[src/rtl/hazard_ctrl_pkg.sv]
// Shared RV32I pipeline types: stall causes, hazard FSM states and register index type.
package rv32i_types;

  typedef logic [4:0] rv32i_reg;

  typedef enum logic [2:0] {
    no_stall        = 3'd0,
    read_after_load = 3'd1,
    mem_delay_stall = 3'd2,
    imem_stall      = 3'd3,
    br_flush        = 3'd4
  } stall_cause_t;

  typedef enum logic [0:0] {
    RUN        = 1'b0,
    FLUSH_WAIT = 1'b1
  } hazard_state_t;

endpackage

[src/rtl/sat_counter.sv]
// Saturating up-counter with synchronous reset and clear; clear overrides increment.
module sat_counter #(
  parameter int unsigned WIDTH = 32
) (
  input  logic             clk,
  input  logic             rst,
  input  logic             clr,
  input  logic             inc,
  output logic [WIDTH-1:0] count
);

  logic [WIDTH-1:0] count_q, count_d;

  always_comb begin
    count_d = count_q;
    if (clr) begin
      count_d = '0;
    end else if (inc && (count_q != '1)) begin
      count_d = count_q + WIDTH'(1);
    end
  end

  always_ff @(posedge clk) begin
    if (rst) begin
      count_q <= '0;
    end else begin
      count_q <= count_d;
    end
  end

  assign count = count_q;

endmodule

[src/rtl/hazard_ctrl.sv]
// Pipeline hazard controller: per-stage enable/flush, stall cause and performance counters.
module hazard_ctrl
  import rv32i_types::*;
#(
  parameter int unsigned NUM_STAGES = 5,
  parameter int unsigned BR_STAGE   = 2,
  parameter int unsigned MEM_STAGE  = 3,
  parameter int unsigned CNT_W      = 32
) (
  input  logic                  clk,
  input  logic                  rst,
  input  logic                  if_mem_busy,
  input  logic                  d_mem_busy,
  input  logic [4:0]            id_rs1,
  input  logic [4:0]            id_rs2,
  input  logic                  id_uses_rs1,
  input  logic                  id_uses_rs2,
  input  logic [4:0]            ex_rd,
  input  logic                  ex_valid,
  input  logic                  ex_mem_read,
  input  logic                  br_taken,
  input  logic                  wb_valid,
  input  logic                  cnt_clr,
  output logic [NUM_STAGES-1:0] stage_en,
  output logic [NUM_STAGES-1:0] stage_flush,
  output logic [2:0]            stall_cause,
  output logic [CNT_W-1:0]      cnt_cycles,
  output logic [CNT_W-1:0]      cnt_retired,
  output logic [CNT_W-1:0]      cnt_load_use,
  output logic [CNT_W-1:0]      cnt_dmem,
  output logic [CNT_W-1:0]      cnt_flush
);

  localparam logic [NUM_STAGES-1:0] One         = NUM_STAGES'(1);
  localparam logic [NUM_STAGES-1:0] HoldThruMem = (One << (MEM_STAGE + 1)) - One;
  localparam logic [NUM_STAGES-1:0] FlushPastMem = One << (MEM_STAGE + 1);
  localparam logic [NUM_STAGES-1:0] FlushToBr   = ((One << (BR_STAGE + 1)) - One) & ~One;
  localparam logic [NUM_STAGES-1:0] FetchHold   = One;
  localparam logic [NUM_STAGES-1:0] DecodeFlush = One << 1;
  localparam logic [NUM_STAGES-1:0] LuHold      = (One << 2) - One;
  localparam logic [NUM_STAGES-1:0] LuFlush     = One << 2;

  hazard_state_t state_q, state_d;
  stall_cause_t  cause;
  logic          load_use;
  logic          lu_acc;
  logic          br_acc;
  logic          rs1_hit, rs2_hit;

  assign rs1_hit  = id_uses_rs1 && (id_rs1 == ex_rd);
  assign rs2_hit  = id_uses_rs2 && (id_rs2 == ex_rd);
  assign load_use = ex_valid && ex_mem_read && (ex_rd != 5'd0) && (rs1_hit || rs2_hit);

  // Priority chain; a frozen branch during a data stall is re-presented once released.
  always_comb begin
    stage_en    = '1;
    stage_flush = '0;
    cause       = no_stall;
    state_d     = state_q;
    lu_acc      = 1'b0;
    br_acc      = 1'b0;
    if (rst) begin
      stage_en    = '0;
      stage_flush = '1;
      state_d     = RUN;
    end else if (d_mem_busy) begin
      stage_en    = ~HoldThruMem;
      stage_flush = FlushPastMem;
      cause       = mem_delay_stall;
    end else if (state_q == FLUSH_WAIT) begin
      // The late fetch response belongs to the wrong path and is dropped.
      stage_en    = ~FetchHold;
      stage_flush = DecodeFlush;
      cause       = br_flush;
      if (!if_mem_busy) begin
        state_d = RUN;
      end
    end else if (br_taken) begin
      stage_flush = FlushToBr;
      cause       = br_flush;
      br_acc      = 1'b1;
      if (if_mem_busy) begin
        state_d = FLUSH_WAIT;
      end
    end else if (load_use) begin
      stage_en    = ~LuHold;
      stage_flush = LuFlush;
      cause       = read_after_load;
      lu_acc      = 1'b1;
    end else if (if_mem_busy) begin
      stage_en    = ~FetchHold;
      stage_flush = DecodeFlush;
      cause       = imem_stall;
    end
  end

  assign stall_cause = cause;

  always_ff @(posedge clk) begin
    if (rst) begin
      state_q <= RUN;
    end else begin
      state_q <= state_d;
    end
  end

  sat_counter #(.WIDTH(CNT_W)) u_cnt_cycles (
    .clk   (clk),
    .rst   (rst),
    .clr   (cnt_clr),
    .inc   (1'b1),
    .count (cnt_cycles)
  );

  sat_counter #(.WIDTH(CNT_W)) u_cnt_retired (
    .clk   (clk),
    .rst   (rst),
    .clr   (cnt_clr),
    .inc   (wb_valid),
    .count (cnt_retired)
  );

  sat_counter #(.WIDTH(CNT_W)) u_cnt_load_use (
    .clk   (clk),
    .rst   (rst),
    .clr   (cnt_clr),
    .inc   (lu_acc),
    .count (cnt_load_use)
  );

  sat_counter #(.WIDTH(CNT_W)) u_cnt_dmem (
    .clk   (clk),
    .rst   (rst),
    .clr   (cnt_clr),
    .inc   (d_mem_busy),
    .count (cnt_dmem)
  );

  sat_counter #(.WIDTH(CNT_W)) u_cnt_flush (
    .clk   (clk),
    .rst   (rst),
    .clr   (cnt_clr),
    .inc   (br_acc),
    .count (cnt_flush)
  );

endmodule

[config.mk]
export PLATFORM = ihp-sg13g2
export DESIGN_NAME = hazard_ctrl
export DESIGN_NICKNAME = d
export VERILOG_FILES = /design/src/rtl/hazard_ctrl_pkg.sv /design/src/rtl/sat_counter.sv /design/src/rtl/hazard_ctrl.sv
export SDC_FILE = /design/constraint.sdc
export NUM_CORES = 1
export LEC_CHECK = 0
export ABC_AREA = 1
export BUFFER_PORTS_ARGS = -buffer_cell sg13g2_buf_2
export CORE_UTILIZATION = 50
export CTS_CLUSTER_SIZE = 8
export DETAILED_ROUTE_END_ITERATION = 16
export GPL_ROUTABILITY_DRIVEN = 0
export PLACE_DENSITY = 0.85
export SLEW_MARGIN = 30
export SYNTH_ARGS = -nofsm -noshare
export SYNTH_HDL_FRONTEND = slang
export SYNTH_SLANG_ARGS = --single-unit
[constraint.sdc]
create_clock -name clk -period 5.9 [get_ports clk]
set_input_delay 0.295 -clock clk [delete_from_list [all_inputs] [get_ports clk]]
set_output_delay 0.295 -clock clk [all_outputs]
set_load 0.005 [all_outputs]
==> results of run 1 <==
## synth_stat cells (all sizes together)
cell	number
o21ai	23
nand3	78
xnor2	22
a21oi	78
nor2	192
a221oi	2
xor2	6
tiehi	1
nor2b	34
a21o	1
nand3b	2
and2	10
nor4	7
inv	136
nand2b	11
dfrbpq	161
nand2	161
or2	2
a22oi	1
nand4	28
and3	4
nor3	75
buf	40
## how the worst min path moves through the flow
stage / to / cells past startpoint / startpoint / slack, ns
3_3_place_gp: u_cnt_cycles.count[1] / 2 / u_cnt_cycles.count[1] / 0.28
5_1_grt: state_q / 3 / if_mem_busy / 0.11
6_report: state_q / 3 / if_mem_busy / 0.13
3_5_place_dp: u_cnt_retired.count[5] / 2 / u_cnt_retired.count[5] / 0.29
2_1_floorplan: u_cnt_dmem.count[24] / 2 / u_cnt_dmem.count[24] / 0.28
4_1_cts: state_q / 3 / if_mem_busy / 0.11
## per-layer routing
| layer | part of all wire (%) | wire length (µm) | vias to the layer above |
|---|---|---|---|
| Metal1 | - | - | 4257 |
| Metal2 | 56 | 17800 | 3517 |
| Metal3 | 41 | 13100 | 193 |
| Metal4 | 3.5 | 1130 | 0 |
| Metal5 | 0 | 0 | - |
## where the power goes
part	internal [mW]	switching, mW	total [mW]
registers	1.48	0.00378	1.49
logic	0.0256	0.0515	0.0772
clock network	0.803	0.357	1.16
total	2.31	0.413	2.73
## kinds of logic after synthesis
kind of cell	synth area share, %
AO/OA/AOI/OAI	6.21
buffers and inverters	7.98
XOR/XNOR	2.61
other	0.0465
AND/OR/NAND/NOR	32.6
flip-flops	50.6
## worst min-delay path, delay by kind of cell
kind / cells / cell delay (ns)
buf+inv: 1 / 0.07
compound gates: 1 / 0.05
simple gates: 1 / 0.04
## sequential cells by signal, indices dropped and copies added (netlist names)
register and cells:
state_q 1, u_cnt_cycles.count 32, u_cnt_dmem.count 32, u_cnt_flush.count 32
u_cnt_load_use.count 32, u_cnt_retired.count 32
## cell type report
class	instances	area, µm²	area share (%)
timing repair buffer	247	2150	10.8
tie	161	1170	5.86
multi-input combinational	737	6460	32.4
inverter	136	753	3.78
clock buffer	49	1500	7.55
sequential	161	7890	39.6
clock inverter	1	5.44	0.0273
==> out/results.txt, run 1 <==
The logs give 451 for the number of DRC markers after the initial detailed-route iteration and 1,075 for the synthesized netlist cell count. During I/O placement, the number of pins put on the boundary was 199. Number of buffers inserted to repair setup after CTS: 0.

TritonCTS built the clock tree. The cell type group with the largest total delay on the critical path was simple AND/OR/NAND/NOR gates. The pin count of the biggest net entering global routing is 17. The worst register-to-register path begins at u_cnt_flush.count[1]. Yosys synthesis warning count: 1. The critical path starts at u_cnt_flush.count[1]. The slack of the worst reg-to-reg path came out at 2.41 ns.

The run gives 30,600 µm² as the placeable core region. The master cell of the clock root buffer was sg13g2_buf_8. The post-route netlist has 18.8% of its cells at a drive strength greater than 1. The final instance area is 19,900 µm². Once layout is complete, the utilization of the core stands at 65.1%. The max-fanout violation count came out at 1. The tightest min-delay check is of the input port to flip-flop type. STA classifies the critical path endpoint as a flip-flop. For the final routed database, the setup TNS stands at 0 ns. The top cell type's share of synthesized area was 50.6%; the total buffers and inverters traversed by the critical path was 3. After detailed routing, the number of vias per cell comes to 5.34.

The run gives 0 as the hold violation count in the final report. The tools report the capture point of the critical path as u_cnt_flush.count[5]. The clock edge transition at the registers on the reported setup and hold paths is 0.03 ns, and the highest fanout seen on the critical path is 8. The run gives 9.46% as the global-route total usage across every layer.

Leaving out fill and tap cells, the most frequent cells in the layout are sg13g2_buf_2, sg13g2_nor2_1, sg13g2_dfrbpq_1, sg13g2_tiehi, sg13g2_nand2_1. The H-tree was split into 5 levels. The area growth from synthesis to layout is 27.8%.

The number of different library cells used by synthesis comes to 32. The number of diodes is 0. Once the floorplan was initialized, standard cells occupied 50.9% of the core. In the final design database the tool counted 1,519 nets. The final worst setup slack came out at 2.41 ns.

Traced cell by cell, the critical path runs through nand2_2 -> nor3_2 -> nand4_1 -> nor3_2 -> nand4_1 -> nor3_2 -> nand4_1 -> nor3_2 -> nand4_1 -> nor3_2 -> nand4_1 -> nand2_2 -> inv_8 -> buf_1 -> buf_1 -> nor2_2 -> nor2_1. The via count of the first global-routing pass is 7,932. The power per standard cell area was 137 nW/µm²; the floorplan row count was 46. Sequential cells were found to cover 50.6% of the synthesized design area.

The full die area was 44,800 µm². The flow ran to the end, but the final reports show violations. The normalized max-slew margin is 83.7%, and the number of buffer cells added on primary ports is 198. After synthesis, the mean cell area works out to 14.5 µm². In this design, the stage delay of the slowest critical-path cell is 0.39 ns. The number of clock buffers added by TritonCTS is 49.

The flow inserted 0 tap cells. Ranked by total cell area, the synthesized netlist is headed by sg13g2_dfrbpq_1, sg13g2_nor2_1, sg13g2_nand2_1. Counting tap cells, the placed design contains a total of 1,442 instances.

Path length in cells of the critical path: 17. The total setup violations reported at the end of the flow was 0. The run gives 32.0 mm as the total wire length. The post-CTS resize count came out at 0.

The synthesis-stage register bit count is 161. The filler-free cell count of the finished design is 1,492, and the number of nets still failing antenna checks after routing is 0. Global routing consumed, on the Metal2 layer, 25.1% of the routing resources. The tool flagged a number of max-cap violations equal to 0. The DRC violation count after routing was 0; the die width was 212 µm.

The tools report the placement-stage worst setup slack as 2.52 ns. The completed layout was analyzed and its total power is 2.73 mW. The data arrival time at the worst-slack endpoint is 3.73 ns, and the final period utilization is 59.1%.

Global routing consumed, on the Metal4 layer, 0% of the routing resources. The maximum clock frequency was 287 MHz; the maximum VDD drop was 2.66 mV. The transition time of the tightest slew-check pin works out to 0.409 ns.

The tightest hold path in the finished design has a slack of 0.127 ns. The run gives 7,967 as the via count. The fill cell total of the finished layout is 1,574.

Measured along the y axis, the die boundary spans 212 µm. For the finished layout, the period the worst path requires is 3.49 ns. The slowest stage of the critical path is the sg13g2_nand4_1 cell.

The final reports fail on max-fanout violations. Once placement finished, the instance area stood at 18,400 µm². The first-pass GRT wire length is 50.7 mm.

The tools report the post-detailed-placement half-perimeter wirelength as 25.3 mm. The tools report the capture instance of the worst register-to-register path as u_cnt_flush.count[5]. For the insertion delay of the later-clocked pin in the worst-skew pair, the log shows 0.37 ns. For this design the static power due to leakage is 772 nW. The Metal3 layer usage reported by global route was 13.9%; the number of clock sinks was 161. Commonest non-fill, non-tap cell in the layout: sg13g2_buf_2. For this run, the detailed router's first-pass iteration total came to 5.

Summing every instance area after synthesis gives 15,600 µm². The number of cells on the worst reg-to-reg path is 17. The number of antenna violations at the first check in global routing is 0, and the post-detailed-route wirelength per cell is 21.5 µm. Setup repair after global routing left no endpoint under its margin.

The worst setup path is launched from a flip-flop. The cell type contributing the most total cell area after synthesis is sg13g2_dfrbpq_1. The final number of max-transition violations is 0. By startpoint and endpoint, the worst setup path is classified as flip-flop to flip-flop. For the total of hold buffers inserted after clock tree synthesis, the log shows 0.

The required time of the worst setup path was 6.15 ns. Summed over all layers, the global routing overflow is 0. Clock skew after layout: 0.00508 ns. The layer flagged by global routing as most heavily used is Metal2. The buffer depth of the longest clock path came out at 3.
(Power assumes the default switching activity.)
==> run 2: changes to the inputs <==
Settings changed: ABC_AREA 1 to 0, PLACE_DENSITY 0.85 to 0.88.
Clock period 5.9 ns to 3 ns, I/O delays scaled along.
==> out/results.txt, run 2 <==
In the layout the commonest cells are sg13g2_buf_2, sg13g2_dfrbpq_1, sg13g2_tiehi. The number of buffers created by CTS is 49 (unchanged). The number of buffers inserted to repair setup after CTS came out at 0 (unchanged).

sg13g2_dfrbpq_1 is the most common cell in the netlist. The path class of the tightest hold or removal check is input port to flip-flop. By area the synthesized netlist is led by sg13g2_dfrbpq_1, sg13g2_nor2_1, sg13g2_xnor2_1. The static leakage was 846 nW (+9.5%); the power per standard cell area was 262 nW/µm² (+92%). By startpoint and endpoint, the worst setup path is classified as flip-flop to flip-flop.

The number of buffer cells added on primary ports is 198 (unchanged), and the final sum of negative setup slack is 0 ns (unchanged). The max-fanout violation count was 1 (unchanged); the clock edge transition at the registers on the reported setup and hold paths was 0.03 ns (about the same). The number of DRC markers after the initial detailed-route iteration was 552 (+22%); the final number of max-transition violations was 0 (unchanged). Maximum clock frequency: 515 MHz (+80%). The pin count of the biggest net entering global routing came out at 17 (unchanged). The critical path goes through nand4_1 -> or2_1 -> or4_1 -> or4_1 -> buf_1 -> buf_1 -> or3_1 -> a21oi_1. For the data arrival time at the worst-slack endpoint, the log shows 2.18 ns (-1.55 ns). For the clock skew after layout, the log shows 0.0115 ns (+0.00645 ns). The synthesized netlist cell count is 986 (-8.3%). The tree is rooted in a sg13g2_buf_8. The final period utilization came out at 64.7% (+5.6 points). For the number of antenna violations at the first check in global routing, the log shows 0 (unchanged). The prevailing post-synth register cell is sg13g2_dfrbpq_1. The share of layout cells above drive strength 1 came out at 19.2% (+0.36 points). The cell type contributing the most total cell area after synthesis is sg13g2_dfrbpq_1.

The floorplan row count is 47 (+2.2%), and the number of H-tree branching levels is 5 (unchanged). The insertion delay of the later-clocked pin in the worst-skew pair is 0.37 ns (about the same). The run gives 25.8 mm (+2.2%) as the post-detailed-placement half-perimeter wirelength.

In this design, the largest share of critical-path delay is due to simple AND/OR/NAND/NOR gates. Post-CTS resize count: 0 (unchanged). The first-pass GRT wire length was 52.1 mm (+2.8%). The tools report the full die area as 46,200 µm² (+3.2%). The sequential-to-total area share from yosys stat is 48.7% (-1.9 points).

The commonest non-fill, non-tap cell in the layout is sg13g2_buf_2. The logs give 81.9% (-1.8 points) for the normalized max-slew margin and 199 (unchanged) for the number of I/O pins. The delay of the slowest critical-path stage was 0.30 ns (-0.09 ns); the vias per cell was 5.77 (+8.0%).

For the maximum VDD drop, the log shows 2.49 mV (-6.4%). The via count came out at 7,875 (-1.2%). The buffer depth of the longest clock path came out at 3 (unchanged). The post-detailed-route wirelength per cell was 24.5 µm (+14%); the final critical-path required period was 1.94 ns (-1.54 ns). Sorting the synthesized cells by how often they occur yields sg13g2_dfrbpq_1, sg13g2_nor2_1, sg13g2_nand3_1, sg13g2_xnor2_1, sg13g2_xor2_1. The final reports fail on max-fanout violations.

The area growth from synthesis to layout is 25.0%. The total of hold buffers inserted after clock tree synthesis is 0 (unchanged). The transition time of the tightest slew-check pin is 0.454 ns (+0.0444 ns). The top cell type's share of synthesized area was 48.7% (-1.9 points); the highest fanout seen on the critical path was 8 (unchanged). The number of clock sinks was 161 (unchanged); the vertical die dimension was 215 µm (+1.6%). Setup repair after global routing left no endpoint under its margin.

The logs give 38 (+19%) for the distinct cell type count after synthesis and 0 (unchanged) for the number of diodes. The run gives 7,778 (-1.9%) as the via count of the first global-routing pass. The tools report the hold violation count in the final report as 0 (unchanged). The tools report the required time of the worst setup path as 3.24 ns (-2.91 ns). The global-route total usage across every layer was 9.53% (+0.066 points); the utilization after layout was 63.5% (-1.6 points). The post-synthesis instance area came out at 16,200 µm² (+3.9%). The critical-path cell with the highest stage delay was sg13g2_or4_1.

The aggregate global routing overflow is 0 (unchanged). The type of element launching the critical path was a flip-flop. TritonCTS built the clock tree. First-pass iteration count of the detailed router: 6 (+1).

The logs give 0 (unchanged) for the number of nets still failing antenna checks after routing and 0 (unchanged) for the number of maximum-capacitance violations. Total buffers and inverters traversed by the critical path: 2 (-1). The DRC violation count after routing was 0 (unchanged). The yosys synthesis warning count came out at 1 (unchanged).

The run gives 1,392 (-8.4%) as the number of nets in the layout. Initial cell density of the core: 50.8% (-0.13 points). The total wire length came out at 33.5 mm (+4.7%). The worst setup path is captured at a flip-flop.

The run gives 0 (unchanged) as the number of tap instances. The die width is 215 µm (+1.6%). The tools report the placeable core region as 31,900 µm² (+4.1%). The run gives 0 (unchanged) as the total setup violations reported at the end of the flow. The flow ran to the end, but the final reports show violations. The synthesis-stage register bit count came out at 161 (unchanged).

Post-synthesis average cell area: 16.4 µm² (+13%).
==> run 2: changes by cell type in the layout (fill, tap and decap cells not counted), sizes merged, moves of 19 or more <==
cell,previous run,this run
nand2,161,44
inv,137,43
xor2,6,54
and2,10,46
nor2,192,158
a21oi,78,45
nor3,75,42
xnor2,22,55
nor2b,34,3
nor4,7,30
nand4,28,48
and4,0,19
==> run 2: cell type report <==
class,instances,area [µm²]
Timing Repair Buffer,239,2090
Clock inverter,1,5.44
Multi-Input combinational cell,712,7360
Tie cell,161,1170
Clock buffer,49,1500
Sequential cell,161,7890
Inverter,42,229
Fill cell,1586,11600
==> run 2: cell families after synthesis <==
kind of cell / count (synthesis) / synth area share (%)
DFF: 161 / 48.7
buffers and inverters: 112 / 5.82
and+or+nand+nor: 505 / 29.2
xor gates and xnor gates: 109 / 9.77
AOI/OAI and AO/OA: 84 / 4.91
other: 1 / 0.0448
muxes: 14 / 1.57
==> run 2: final timing paths <==
path / from / endpoint / slack [ns] / cells past startpoint
worst max register to register: u_cnt_load_use.count[0] / u_cnt_load_use.count[19] / 1.06 / 8
worst min-delay path: wb_valid / u_cnt_retired.count[0] / 0.02 / 3
worst max-delay path: u_cnt_load_use.count[0] / u_cnt_load_use.count[19] / 1.06 / 8
worst min register to register: u_cnt_flush.count[10] / u_cnt_flush.count[10] / 0.29 / 2
==> run 2: worst min-delay path: stages <==
cell and delay, ns:
sg13g2_buf_2 0.07, sg13g2_o21ai_1 0.09, sg13g2_nor2_1 0.03
==> run 2: per-layer routing <==
layer / vias up / routed length (µm) / global-route usage (%)
Metal5: - / 20 / 0
Metal4: 3 / 1450 / 0.325
Metal3: 238 / 13200 / 13.4
Metal2: 3538 / 18800 / 25.7
Metal1: 4096 / - / -
==> run 2: per-stage QoR <==
step           std cells  setup slack [ns]  hold slack [ns]  cell area (µm²)  power [mW]
3_3_place_gp        1315              1.15            0.291            18700        3.04
5_1_grt             1365             0.915           0.0119            20200        5.45
2_1_floorplan       1146              1.44            0.280            17400        3.01
4_1_cts             1365              1.04          0.00923            20200        5.34
6_report            1365              1.06           0.0219            20200        5.31
3_5_place_dp        1315              1.08            0.290            18700        3.05
==> run 2: power breakdown <==
part           switching [mW]  internal [mW]
Sequential            0.00359           2.91
Combinational          0.0764         0.0330
Clock                   0.707           1.58
Total                   0.787           4.53
